<file path="src/rtl/seq_det_pkg.sv">
// ---------------------------------------------------------------------------
// seq_det_pkg
// Shared definitions for the parametrised serial pattern detector.
//   SEQ_LEN_MAX : largest supported pattern length.
//   mode_e      : match mode encoding (non-overlapping / overlapping).
// ---------------------------------------------------------------------------
package seq_det_pkg;

    localparam int SEQ_LEN_MAX = 32;

    typedef enum logic {
        MODE_NONOVL = 1'b0,
        MODE_OVL    = 1'b1
    } mode_e;

endpackage : seq_det_pkg

</file>
<file path="src/rtl/sat_counter.sv">
// ---------------------------------------------------------------------------
// sat_counter
// Generic up-counter that saturates at all-ones.
//   clk : clock, rising edge
//   rst : synchronous active-high reset, clears q
//   clr : clear q; if inc is also high the result is 1 (both honoured)
//   inc : count one event
//   q   : current count, W bits
// ---------------------------------------------------------------------------
module sat_counter #(
    parameter int W = 8
) (
    input  logic         clk,
    input  logic         rst,
    input  logic         clr,
    input  logic         inc,
    output logic [W-1:0] q
);

    localparam logic [W-1:0] Q_MAX = '1;

    // NOTE: sequential state uses non-blocking assignments only, so every
    // register samples the pre-edge values of the others.
    always_ff @(posedge clk) begin
        if (rst) begin
            q <= '0;
        end else if (clr) begin
            // A clear coinciding with an event keeps that event.
            q <= inc ? W'(1) : '0;
        end else if (inc && (q != Q_MAX)) begin
            q <= q + W'(1);
        end
    end

endmodule : sat_counter

</file>
<file path="src/rtl/seq_detector_param.sv">
// ---------------------------------------------------------------------------
// seq_detector_param
// Bit-serial pattern detector with a runtime-programmable SEQ_LEN-bit pattern
// (legal SEQ_LEN 2..SEQ_LEN_MAX), overlapping or non-overlapping matching,
// input qualification and a saturating match counter.
//   clk         : clock, rising edge
//   rst         : synchronous active-high reset (highest priority)
//   in          : serial data bit
//   in_valid    : in is accepted only when high
//   cfg_load    : latch cfg_pattern/cfg_overlap and restart detection
//   cfg_pattern : new pattern; MSB is compared with the first-received bit
//   cfg_overlap : 1 = overlapping matches, 0 = non-overlapping
//   cnt_clr     : clear match_count
//   match       : registered one-cycle pulse per detected occurrence
//   match_count : saturating count of matches
//   armed       : registered, high while the window holds SEQ_LEN bits
// ---------------------------------------------------------------------------
module seq_detector_param
    import seq_det_pkg::*;
#(
    parameter int                 SEQ_LEN     = 4,
    parameter int                 CNT_W       = 8,
    parameter logic [SEQ_LEN-1:0] RST_PATTERN = SEQ_LEN'(4'b1001)
) (
    input  logic               clk,
    input  logic               rst,
    input  logic               in,
    input  logic               in_valid,
    input  logic               cfg_load,
    input  logic [SEQ_LEN-1:0] cfg_pattern,
    input  logic               cfg_overlap,
    input  logic               cnt_clr,
    output logic               match,
    output logic [CNT_W-1:0]   match_count,
    output logic               armed
);

    localparam int                FILL_W    = $clog2(SEQ_LEN + 1);
    localparam logic [FILL_W-1:0] FILL_FULL = FILL_W'(SEQ_LEN);
    localparam logic [FILL_W-1:0] FILL_HIT  = FILL_W'(SEQ_LEN - 1);

    logic [SEQ_LEN-1:0] pat_q;
    mode_e              ovl_q;
    logic [SEQ_LEN-1:0] hist;
    logic [FILL_W-1:0]  fill;

    logic [SEQ_LEN-1:0] window;
    logic [SEQ_LEN-1:0] hist_n;
    logic [FILL_W-1:0]  fill_n;
    logic               accept;
    logic               hit;

    // Hit detection and next window/fill state.
    // NOTE: every always_comb output gets a default first, so no path
    // through the block can leave a value unassigned and infer a latch.
    always_comb begin
        window = {hist[SEQ_LEN-2:0], in};
        accept = in_valid && !cfg_load;
        // SEQ_LEN-1 earlier bits plus the incoming one form a full window.
        hit    = accept && (fill >= FILL_HIT) && (window == pat_q);
        hist_n = hist;
        fill_n = fill;

        if (cfg_load) begin
            hist_n = '0;
            fill_n = '0;
        end else if (accept) begin
            hist_n = window;
            if (hit && (ovl_q == MODE_NONOVL)) begin
                // Bits consumed by this hit may not start the next one.
                fill_n = '0;
            end else if (fill != FILL_FULL) begin
                fill_n = fill + FILL_W'(1);
            end
        end
    end

    always_ff @(posedge clk) begin
        if (rst) begin
            pat_q <= RST_PATTERN;
            ovl_q <= MODE_NONOVL;
            hist  <= '0;
            fill  <= '0;
            match <= 1'b0;
            armed <= 1'b0;
        end else begin
            if (cfg_load) begin
                pat_q <= cfg_pattern;
                ovl_q <= mode_e'(cfg_overlap);
            end
            hist  <= hist_n;
            fill  <= fill_n;
            match <= hit;
            armed <= (fill_n == FILL_FULL);
        end
    end

    sat_counter #(
        .W (CNT_W)
    ) u_cnt (
        .clk (clk),
        .rst (rst),
        .clr (cnt_clr),
        .inc (hit),
        .q   (match_count)
    );

endmodule : seq_detector_param

</file>
<file path="config.mk">
export PLATFORM = ihp-sg13g2
export DESIGN_NAME = seq_detector_param
export DESIGN_NICKNAME = d
export VERILOG_FILES = /design/src/rtl/seq_det_pkg.sv /design/src/rtl/sat_counter.sv /design/src/rtl/seq_detector_param.sv
export SDC_FILE = /design/constraint.sdc
export NUM_CORES = 1
export LEC_CHECK = 0
export ABC_AREA = 1
export BUFFER_PORTS_ARGS = -buffer_cell sg13g2_buf_2
export CORE_MARGIN = 30
export CORE_UTILIZATION = 30
export CTS_CLUSTER_SIZE = 6
export DETAILED_ROUTE_END_ITERATION = 6
export SYNTH_ARGS = -nofsm -noshare
export SYNTH_HDL_FRONTEND = slang
export SYNTH_SLANG_ARGS = --single-unit
</file>
<file path="constraint.sdc">
create_clock -name clk -period 1.3 [get_ports clk]
set_input_delay 0.26 -clock clk [delete_from_list [all_inputs] [get_ports clk]]
set_output_delay 0.26 -clock clk [all_outputs]
set_load 0.1 [all_outputs]
</file>
<file path="ihp-sg13g2_excerpts/config.mk">
# From ihp-sg13g2/config.mk (excerpt)
# The design's config.mk overrides what is set with ?=.
export DONT_USE_CELLS += \
sg13g2_lgcp_1 \
sg13g2_sighold \
sg13g2_slgcp_1 \
sg13g2_dfrbp_2
export CORE_MARGIN ?= 17.5
export PLACE_DENSITY ?= 0.65
export MIN_ROUTING_LAYER    ?= Metal2
export MAX_ROUTING_LAYER    ?= Metal5
</file>
<file path="ihp-sg13g2_excerpts/tech.lef">
# From ihp-sg13g2/lef/sg13g2_tech.lef (excerpt)
LAYER Metal2
  TYPE ROUTING ;
  DIRECTION VERTICAL ;
  PITCH 0.48 ;
  WIDTH 0.20 ;
END Metal2
LAYER Metal3
  TYPE ROUTING ;
  DIRECTION HORIZONTAL ;
  PITCH 0.42 ;
  WIDTH 0.20 ;
END Metal3
LAYER Metal4
  TYPE ROUTING ;
  DIRECTION VERTICAL ;
  PITCH 0.48 ;
  WIDTH 0.20 ;
END Metal4
LAYER Metal5
  TYPE ROUTING ;
  DIRECTION HORIZONTAL ;
  PITCH 0.42 ;
  WIDTH 0.20 ;
END Metal5
# From ihp-sg13g2/lef/sg13g2_stdcell.lef (excerpt)
SITE CoreSite
  CLASS CORE ;
  SIZE 0.48 BY 3.78 ;
END CoreSite
</file>
<file path="ihp-sg13g2_excerpts/setRC.tcl">
# From ihp-sg13g2/setRC.tcl (excerpt)
# kohm/um and pF/um, for estimates until the routed wires are extracted.
set_layer_rc -layer Metal2 -resistance 2.53519E-03 -capacitance 1.69121E-04
set_layer_rc -layer Metal3 -resistance 1.54329E-03 -capacitance 1.82832E-04
set_layer_rc -layer Metal4 -resistance 6.31424E-04 -capacitance 1.66454E-04
set_layer_rc -layer Metal5 -resistance 6.84051E-04 -capacitance 8.57431E-05
set_wire_rc -signal -resistance 2.07259E-03 -capacitance 1.73072E-04
set_wire_rc -clock -resistance 2.48603E-03 -capacitance 1.44812E-04
</file>
<file path="ihp-sg13g2_excerpts/cells.lib">
/* An excerpt, not the whole library; the values are those that the flow read. Cells: for some kinds
   of gate, the type with the most instances after synthesis. Some cells of the worst setup path
   after synthesis are included. Some of that path's arcs have their delay table, with only the
   index points near the path's slews and loads. The other tables are samples, cut to their first
   index points. Everything else is left out. */
/* ihp-sg13g2/lib/sg13g2_stdcell_typ_1p20V_25C.lib */
library (sg13g2_stdcell_typ_1p20V_25C) {
  delay_model : table_lookup;
  capacitive_load_unit (1,pf);
  leakage_power_unit : "1pW";
  time_unit : "1ns";
  voltage_unit : "1V";
  nom_temperature : 25;
  nom_voltage : 1.2;
  operating_conditions (sg13g2_stdcell_typ_1p20V_25C) {
    process : 1;
    temperature : 25;
    voltage : 1.2;
  }
  lu_table_template (TIMING_DELAY_7x7ds1) {
    variable_1 : input_net_transition;
    variable_2 : total_output_net_capacitance;
  }
  power_lut_template (passive_POWER_7x1ds1) {
    variable_1 : input_transition_time;
  }
  cell (sg13g2_a21oi_1) {
    area : 9.072;
    cell_leakage_power : 114.477;
    pin (Y) {
      direction : "output";
      function : "!((A1*A2)+B1)";
    }
    pin (A1) {
      direction : "input";
      capacitance : 0.00301392;
    }
    pin (A2) {
      direction : "input";
      capacitance : 0.00304949;
    }
    pin (B1) {
      direction : "input";
      capacitance : 0.00287829;
    }
  }
  cell (sg13g2_dfrbpq_1) {
    area : 48.9888;
    cell_leakage_power : 510.516;
    pin (Q) {
      direction : "output";
      function : "IQ";
      timing () {
        related_pin : "CLK";
        timing_sense : non_unate;
        timing_type : rising_edge;
        cell_rise (TIMING_DELAY_7x7ds1) {
          index_1 ("0.0186, 0.0966");
          index_2 ("0.0648, 0.108, 0.18");
          values ( \
            "0.336742, 0.456284, 0.655461", \
            "0.374646, 0.494267, 0.693571" \
          );
        }
      }
    }
    pin (CLK) {
      direction : "input";
      capacitance : 0.00276968;
      internal_power () {
        rise_power (passive_POWER_7x1ds1) {
          index_1 ("0.0186, 0.0966");
          values ( \
            "0.0110468, 0.0106605" \
          );
        }
      }
    }
    pin (D) {
      direction : "input";
      capacitance : 0.00141962;
    }
    pin (RESET_B) {
      direction : "input";
      capacitance : 0.00508666;
    }
    ff (IQ,IQN) {
      clear : "RESET_B'";
      clocked_on : "CLK";
      next_state : "D";
    }
  }
  cell (sg13g2_inv_1) {
    area : 5.4432;
    cell_leakage_power : 63.0032;
    pin (Y) {
      direction : "output";
      function : "!(A)";
    }
    pin (A) {
      direction : "input";
      capacitance : 0.00286745;
    }
  }
  cell (sg13g2_nand2_1) {
    area : 7.2576;
    cell_leakage_power : 81.2456;
    pin (Y) {
      direction : "output";
      function : "!(A*B)";
    }
    pin (A) {
      direction : "input";
      capacitance : 0.00288593;
    }
    pin (B) {
      direction : "input";
      capacitance : 0.00297812;
    }
  }
  cell (sg13g2_nand2_2) {
    area : 10.8864;
    pin (Y) {
      direction : "output";
      function : "!(A*B)";
      timing () {
        related_pin : "A";
        timing_sense : negative_unate;
        timing_type : combinational;
        cell_fall (TIMING_DELAY_7x7ds1) {
          index_1 ("0.0186, 0.0966");
          index_2 ("0.001, 0.0468");
          values ( \
            "0.027759, 0.128487", \
            "0.0486642, 0.169885" \
          );
        }
      }
    }
    pin (A) {
      direction : "input";
      capacitance : 0.00559162;
    }
    pin (B) {
      direction : "input";
      capacitance : 0.00571313;
    }
  }
  cell (sg13g2_nand4_1) {
    area : 10.8864;
    pin (Y) {
      direction : "output";
      function : "!(A*B*C*D)";
      timing () {
        related_pin : "A";
        timing_sense : negative_unate;
        timing_type : combinational;
        cell_fall (TIMING_DELAY_7x7ds1) {
          index_1 ("0.0966, 0.174");
          index_2 ("0.001, 0.0234");
          values ( \
            "0.0832838, 0.269501", \
            "0.101703, 0.302745" \
          );
        }
      }
    }
    pin (A) {
      direction : "input";
      capacitance : 0.00287103;
    }
    pin (B) {
      direction : "input";
      capacitance : 0.00301034;
    }
    pin (C) {
      direction : "input";
      capacitance : 0.00302907;
    }
    pin (D) {
      direction : "input";
      capacitance : 0.00299934;
    }
  }
  cell (sg13g2_nor2b_2) {
    area : 12.7008;
    pin (Y) {
      direction : "output";
      function : "!(A+!B_N)";
      timing () {
        related_pin : "B_N";
        timing_sense : positive_unate;
        timing_type : combinational;
        cell_rise (TIMING_DELAY_7x7ds1) {
          index_1 ("0.0186, 0.0966");
          index_2 ("0.001, 0.0468, 0.078");
          values ( \
            "0.0785573, 0.213982, 0.30378", \
            "0.116584, 0.252127, 0.34221" \
          );
        }
      }
    }
    pin (A) {
      direction : "input";
      capacitance : 0.00567165;
    }
    pin (B_N) {
      direction : "input";
      capacitance : 0.00268047;
    }
  }
  cell (sg13g2_o21ai_1) {
    area : 9.072;
    cell_leakage_power : 126.64;
    pin (Y) {
      direction : "output";
      function : "!((A1+A2)*B1)";
    }
    pin (A1) {
      direction : "input";
      capacitance : 0.00337155;
    }
    pin (A2) {
      direction : "input";
      capacitance : 0.0033406;
    }
    pin (B1) {
      direction : "input";
      capacitance : 0.00320963;
    }
  }
}
</file>
# == After elaboration in Yosys (flattened, before gate mapping) ==
# Cells that the tools add are included.
# op_classes
reduce_logical,8
n_eq_ne,4
n_addsub,2
muxes,7
bitwise_logic,1
order_cmp,1
# op_table
cell,count
$mux 8,2
$mux 3,4
$add 8x1->8 const B,1
$ne 8x8->1 const B,1
$logic_and 1x1->1,5
$eq 4x4->1,1
$add 3x1->3 const B,1
$eq 3x3->1 const B,1
$ge 3x2->1 const B,1
$ne 3x3->1 const B,1
$reduce_bool 2->1,1
$reduce_or 2->1,1
$logic_not 1->1,1
$mux 1,1
$not 1->1,1
# word_totals
out_inout_bits,10
reg_bits,21

# == Logic depth before layout (Yosys ltp) ==
# depth
word_depth,9
ltp_mapped,10
depth_no_buf,10

# == Hierarchy ==
# Synthesis repeated with hierarchy kept, for this count alone.
# unflattened
hier_cells,140
hier_area_um2,1999.5
# modules_own_cells
mod,cells_per_inst,instances,area_each_um2
seq_detector_param,81,1,1192.1
sat_counter,59,1,807.4

# == Least setup slack after synthesis ==
# No wires, ideal clock.
# synth_timing
kind,reg-to-reg
from,register u_cnt.q[1]
to,register u_cnt.q[2]
arrival_ns,1.306
setup_time_ns,0.119
synth_period_minus_slack_ns,1.425
path_buffers,0
stages_incl_launch_ff,8
t_required_ns,1.181
path_slack_ns,-0.125
cell_sequence,dfrbpq_1 -> nand3_1 -> nor3_2 -> nand4_1 -> nand2_2 -> nand2_2 -> nand2_2 -> nor2b_2
# synth_between
elab_chain_len,3
elab_cells_between_ends,6
classes_between,1 x add/sub; 1 x eq/ne; 2 x mux; 2 x reduce/logical
# synth_rtl
element,line,text
start: declaration,sat_counter.sv:17,output logic [W-1:0] q
start signal: assignment,sat_counter.sv:29,q <= inc ? W'(1) : '0;
start signal: assignment,sat_counter.sv:31,q <= q + W'(1);
$add 8x1->8 or $ne 8x8->1 (tied branches),"sat_counter.sv:31, sat_counter.sv:30",
$mux 8 or $logic_and 1x1->1 (tied branches),sat_counter.sv:30,end else if (inc && (q != Q_MAX)) begin
$mux 8 or $reduce_bool 2->1 (tied branches),--,
# Several ways; a longest one is shown, not always the timed one. The select of a mux whose other input is x is not followed.
# A chain may end at the register's enable or synchronous reset.

# == Final worst setup path ==
# layout_timing
from,register fill[0]
to,register u_cnt.q[6]
# layout_between
elab_chain_len,5
# layout_rtl
element,line,text
start: declaration,seq_detector_param.sv:45,logic [FILL_W-1:0] fill;
start signal: assignment,seq_detector_param.sv:92,fill <= fill_n;
$ge 3x2->1,seq_detector_param.sv:60,hit = accept && (fill >= FILL_HIT) && (window == pat_q);
$logic_and 1x1->1 (2 in a row),seq_detector_param.sv:60,
$logic_and 1x1->1,sat_counter.sv:30,
$reduce_bool 2->1 (no source line),--,
# No other way between the ends.

# == The excerpt's cells in the synthesized netlist ==
# synth_cell_usage
cell,count,total_area_um2
inv_1,25,136.1
dfrbpq_1,21,1028.8
nand2_1,21,152.4
a21oi_1,19,172.4
o21ai_1,13,117.9
nand2_2,3,32.7
nor2b_2,1,12.7
nand4_1,1,10.9
other types (14),33,312.0
total,137,1975.8

# == Cell delays on the worst setup path before layout ==
# No wires, ideal clock.
# synth_path_start
kind,reg-to-reg
launch_clock_arrival_ns,0.0000
# synth_arcs
cell,pins,edge_in_out,in_slew_ns,fanout,load_pF,arc_delay_ns,out_arrival_ns
dfrbpq_1,CLK to Q,rise to rise,0.0000,5,0.1115,0.4569,0.4569
nand3_1,B to Y,rise to fall,0.4563,4,0.0140,0.2550,0.7119
nor3_2,C to Y,fall to rise,0.2064,4,0.0118,0.1442,0.8561
nand4_1,A to Y,rise to fall,0.1345,1,0.0055,0.1312,0.9873
nand2_2,A to Y,fall to rise,0.1514,7,0.0250,0.1019,1.0892
nand2_2,A to Y,rise to fall,0.0829,6,0.0197,0.0931,1.1823
nand2_2,A to Y,fall to rise,0.0786,1,0.0027,0.0379,1.2202
nor2b_2,B_N to Y,rise to rise,0.0318,1,0.0014,0.0862,1.3064
# synth_capture
arrival_ns,1.3064
t_required_ns,1.1810
path_slack_ns,-0.1253

==> metrics.md <==
| Metric | Value |
|---|---|
| Mapped Avg Cell Area | `between 10 and 15 sq um` |
| I/O Buffers | `20` |
| Compound-Gate Fraction of Synth Area | `between 10% and 20%` |
| Synth unique cells | `22` |
| Largest net degree at the start of global routing | `8` |
| First-pass GRT wire length | `5.60 mm` |
| Mux contribution to synthesized area | `0%` |
| WL Metal2 | `1.91 mm` |
| DR WL Metal3 | `1.56 mm` |
| Worst EP required | `about 1400 ps` |
| Via count | `between 900 and 1000` |
| Status | `complete, no violations` |
| ANT nets after route | `0` |
| Setup Viol. Count Final | `0` |
| Critical-path cell list | `a21oi_1 -> nor3_1 -> nand2_1 -> inv_2 -> nand2_2 -> nand2_2 -> nand2_1 -> a21oi_1` |
| # diodes | `0` |
| # Taps | `0` |
| Worst r2r src | `fill[0]` |
| Power per cell area | `528 nW/um^2` |
| Post-CTS Setup Inserts | `0` |
| Area growth syn-to-layout | `22.4%` |
| Synth Cell Area | `approximately 2000 sq um` |
| Fin crit period | `around 1100 ps` |
| Worst vdd ir | `3.64 mV` |
| Area share of xor/xnor cells in the synthesized design | `2.20%` |
| Clk pin slew, worst setup/hold paths | `50 ps` |
| Critical Path Max Stage Delay | `~240 ps` |
| Share of post-route cells with drive strength above 1 | `~20%` |
| Share of the clock period used by the worst path | `around 84%` |
| Initial antenna violation count | `0` |
| Sequential share of power | `a little over two thirds` |
| Switching Share | `around 17%` |
| Layout net count | `~200` |
| WL/cell | `18.6 um` |
| CP endpoint | `u_cnt.q[6]` |
| Simple-Gate Fraction of Synth Area | `a little over a fifth` |
| Post-synthesis sequential area ratio | `between 50% and 60%` |
| Via density | `4.95` |
| CTS tree | `built` |
| Root buf cell | `buf_4` |
| Peak Freq | `slightly above 0.9 GHz` |
| Total GRT Usage | `under 10%` |
| Critical Path Start | `fill[0]` |
| Min-delay worst type | `input port to flop` |
| Die Area | `about 20000 sq um` |
| Endpoint class of the critical path | `flop` |
| CP Class | `flop to flop` |
| Warnings from Yosys | `1` |
| Setup crit start kind | `flop` |
| Clock Path Buffers | `2` |
| Worst path arrival time | `~1200 ps` |
| Final Hold Violating Endpoints | `0` |
| Vias in the first global route | `about 1000` |
| Total Wirelength | `around 3.5 mm` |
| Num CTS Buffers | `5` |
| Row count | `21` |
| Int Power | `between 0.001 and 0.0015 W` |
| DIE HEIGHT | `141 um` |
| Final HPWL from detailed placement | `2.84 mm` |
| Seq cells post-synth | `21` |
| 1st-pass router iterations | `4` |
| Slew margin rel. | `about nine tenths` |
| Main combinational cell family by area after synthesis | `simple AND/OR/NAND/NOR gates` |
| Slew @ Worst Pin | `221 ps` |
| Routability cong. | `a little under 0.5` |
| Reg2Reg Capture Point | `u_cnt.q[6]` |
| Cells after Synth | `around 140` |
| DRC violations left | `0` |
| Sw power | `roughly 0.00021 W` |
| Clock share of power | `between 20% and 30%` |
| Core area | `roughly 6400 sq um` |
| Number of clock sinks | `21` |
| Leak Pwr | `between 200 and 300 nW` |
| # IOs | `21` |
| Iter 0 DRT Violations | `29` |
| CP max FO | `7` |
| Routed wl Metal4 | `24 um` |
| Initial Utilization | `about 31%` |
| Worst clock skew | `around 4.2 ps` |
| Crit-path slowest cell | `dfrbpq_1` |
| MaxCap Viol Count | `0` |
| Die width | `between 100 and 150 um` |
| Flop-to-flop setup slack | `around 210 ps` |
| RSZ-0062 raised after global routing | `no` |
| Comb pwr share | `under 10%` |
| Post-Route Setup TNS | `0 ps` |
| H-tree depth | `2` |
| Post-layout util | `between 30% and 40%` |
| Worst skew pair latency | `between 150 and 200 ps` |
| Total grt overflow | `0` |
| Final slew viol count | `0` |
| # hold bufs at CTS | `0` |
| Pins over their fanout limit | `0` |
| Cells resized by post-CTS repair | `0` |
| Worst R2R Path Depth | `8` |
## worst max-delay path: cells and delay by family, from the launching register on
kind | cells | cell delay, ps
DFF | 1 | 240
and+or+nand+nor | 5 | 510
buffers and inverters | 1 | 60
AOI/OAI and AO/OA | 2 | 160
## cell usage after synthesis
cell      number  share of area (%)
a21oi_1       19                8.7
a22oi_1        1               0.55
buf_1          2               0.73
dfrbpq_1      21                 52
inv_1         25                6.9
inv_2          1               0.37
inv_4          1               0.55
nand2_1       21                7.7
nand2_2        3                1.7
nand2b_1       1               0.46
nand3_1        8                3.7
nand4_1        1               0.55
nor2_1         8                2.9
nor2_2         2                1.1
nor2b_1        1               0.46
nor2b_2        1               0.64
nor3_1         2               0.92
nor3_2         1               0.83
o21ai_1       13                6.0
or3_1          1               0.64
tiehi          1               0.37
xor2_1         3                2.2
## power groups by stage
stage	logic (W)	registers, W	clock network, W
after detailed placement	0.0000834	0.000906	0
after CTS	0.0000839	0.000894	0.000314
after global placement	0.0000828	0.000905	0
after floorplan	0.0000477	0.000914	0
final	0.0000837	0.000895	0.000299
after global routing	0.0000949	0.000894	0.000340
## final cells by class
type | instances | area (sq um)
Fill cell | 424 | 3980
Sequential cell | 21 | 1030
Multi-Input combinational cell | 86 | 771
Timing Repair Buffer | 25 | 218
Inverter | 27 | 154
Tie cell | 21 | 152
Clock buffer | 5 | 72.6
Clock inverter | 3 | 16.3
## cell usage in the layout (no fill, tap or decap), drive strengths merged
cell type / instances
nand4: 1
buf: 30
nor3: 3
o21ai: 13
a22oi: 1
xor2: 3
a21oi: 19
nor2b: 2
dfrbpq: 21
nand2b: 1
nand2: 24
or3: 1
inv: 30
tiehi: 21
nor2: 10
nand3: 8
## worst min-delay path by stage
stage	start	endpoint	depth (start not counted)
after global placement	hist[2]	hist[2]	2
after detailed placement	pat_q[3]	pat_q[3]	2
after CTS	cfg_pattern[2]	pat_q[2]	3
after global routing	cfg_pattern[2]	pat_q[2]	3
final	cfg_pattern[2]	pat_q[2]	3
after floorplan	hist[2]	hist[2]	2
## flip-flops by register name (all words and copies together) (netlist names)
| register | count |
|---|---|
| u_cnt.q | 8 |
| fill | 3 |
| ovl_q | 1 |
| match | 1 |
| hist | 3 |
| armed | 1 |
| pat_q | 4 |
## stage by stage
stage	std cells	hold slack (ps)	power (W)	worst slack [ps]	cell area, sq um
finish	188	235	0.00128	208	2420
global route	188	230	0.00133	56.9	2420
CTS	188	225	0.00129	196	2420
detailed placement	180	297	0.000989	107	2330
global placement	180	291	0.000988	130	2330
floorplan	157	275	0.000962	7.37	2130
## cell families after synthesis
logic type | after synthesis
flip-flops | 21
other | 1
AO/OA/AOI/OAI | 33
buffers and inverters | 29
AND/OR/NAND/NOR | 50
XOR/XNOR | 3
## metal layers
layer / up-vias / part of all wire (%) / track usage [%]
Metal1: 536 / - / -
Metal2: 386 / 55 / 6.29
Metal3: 8 / 45 / 4.34
Metal4: 0 / 0.69 / 0
Metal5: - / 0 / 0
Power figures use the tool's default switching activity.
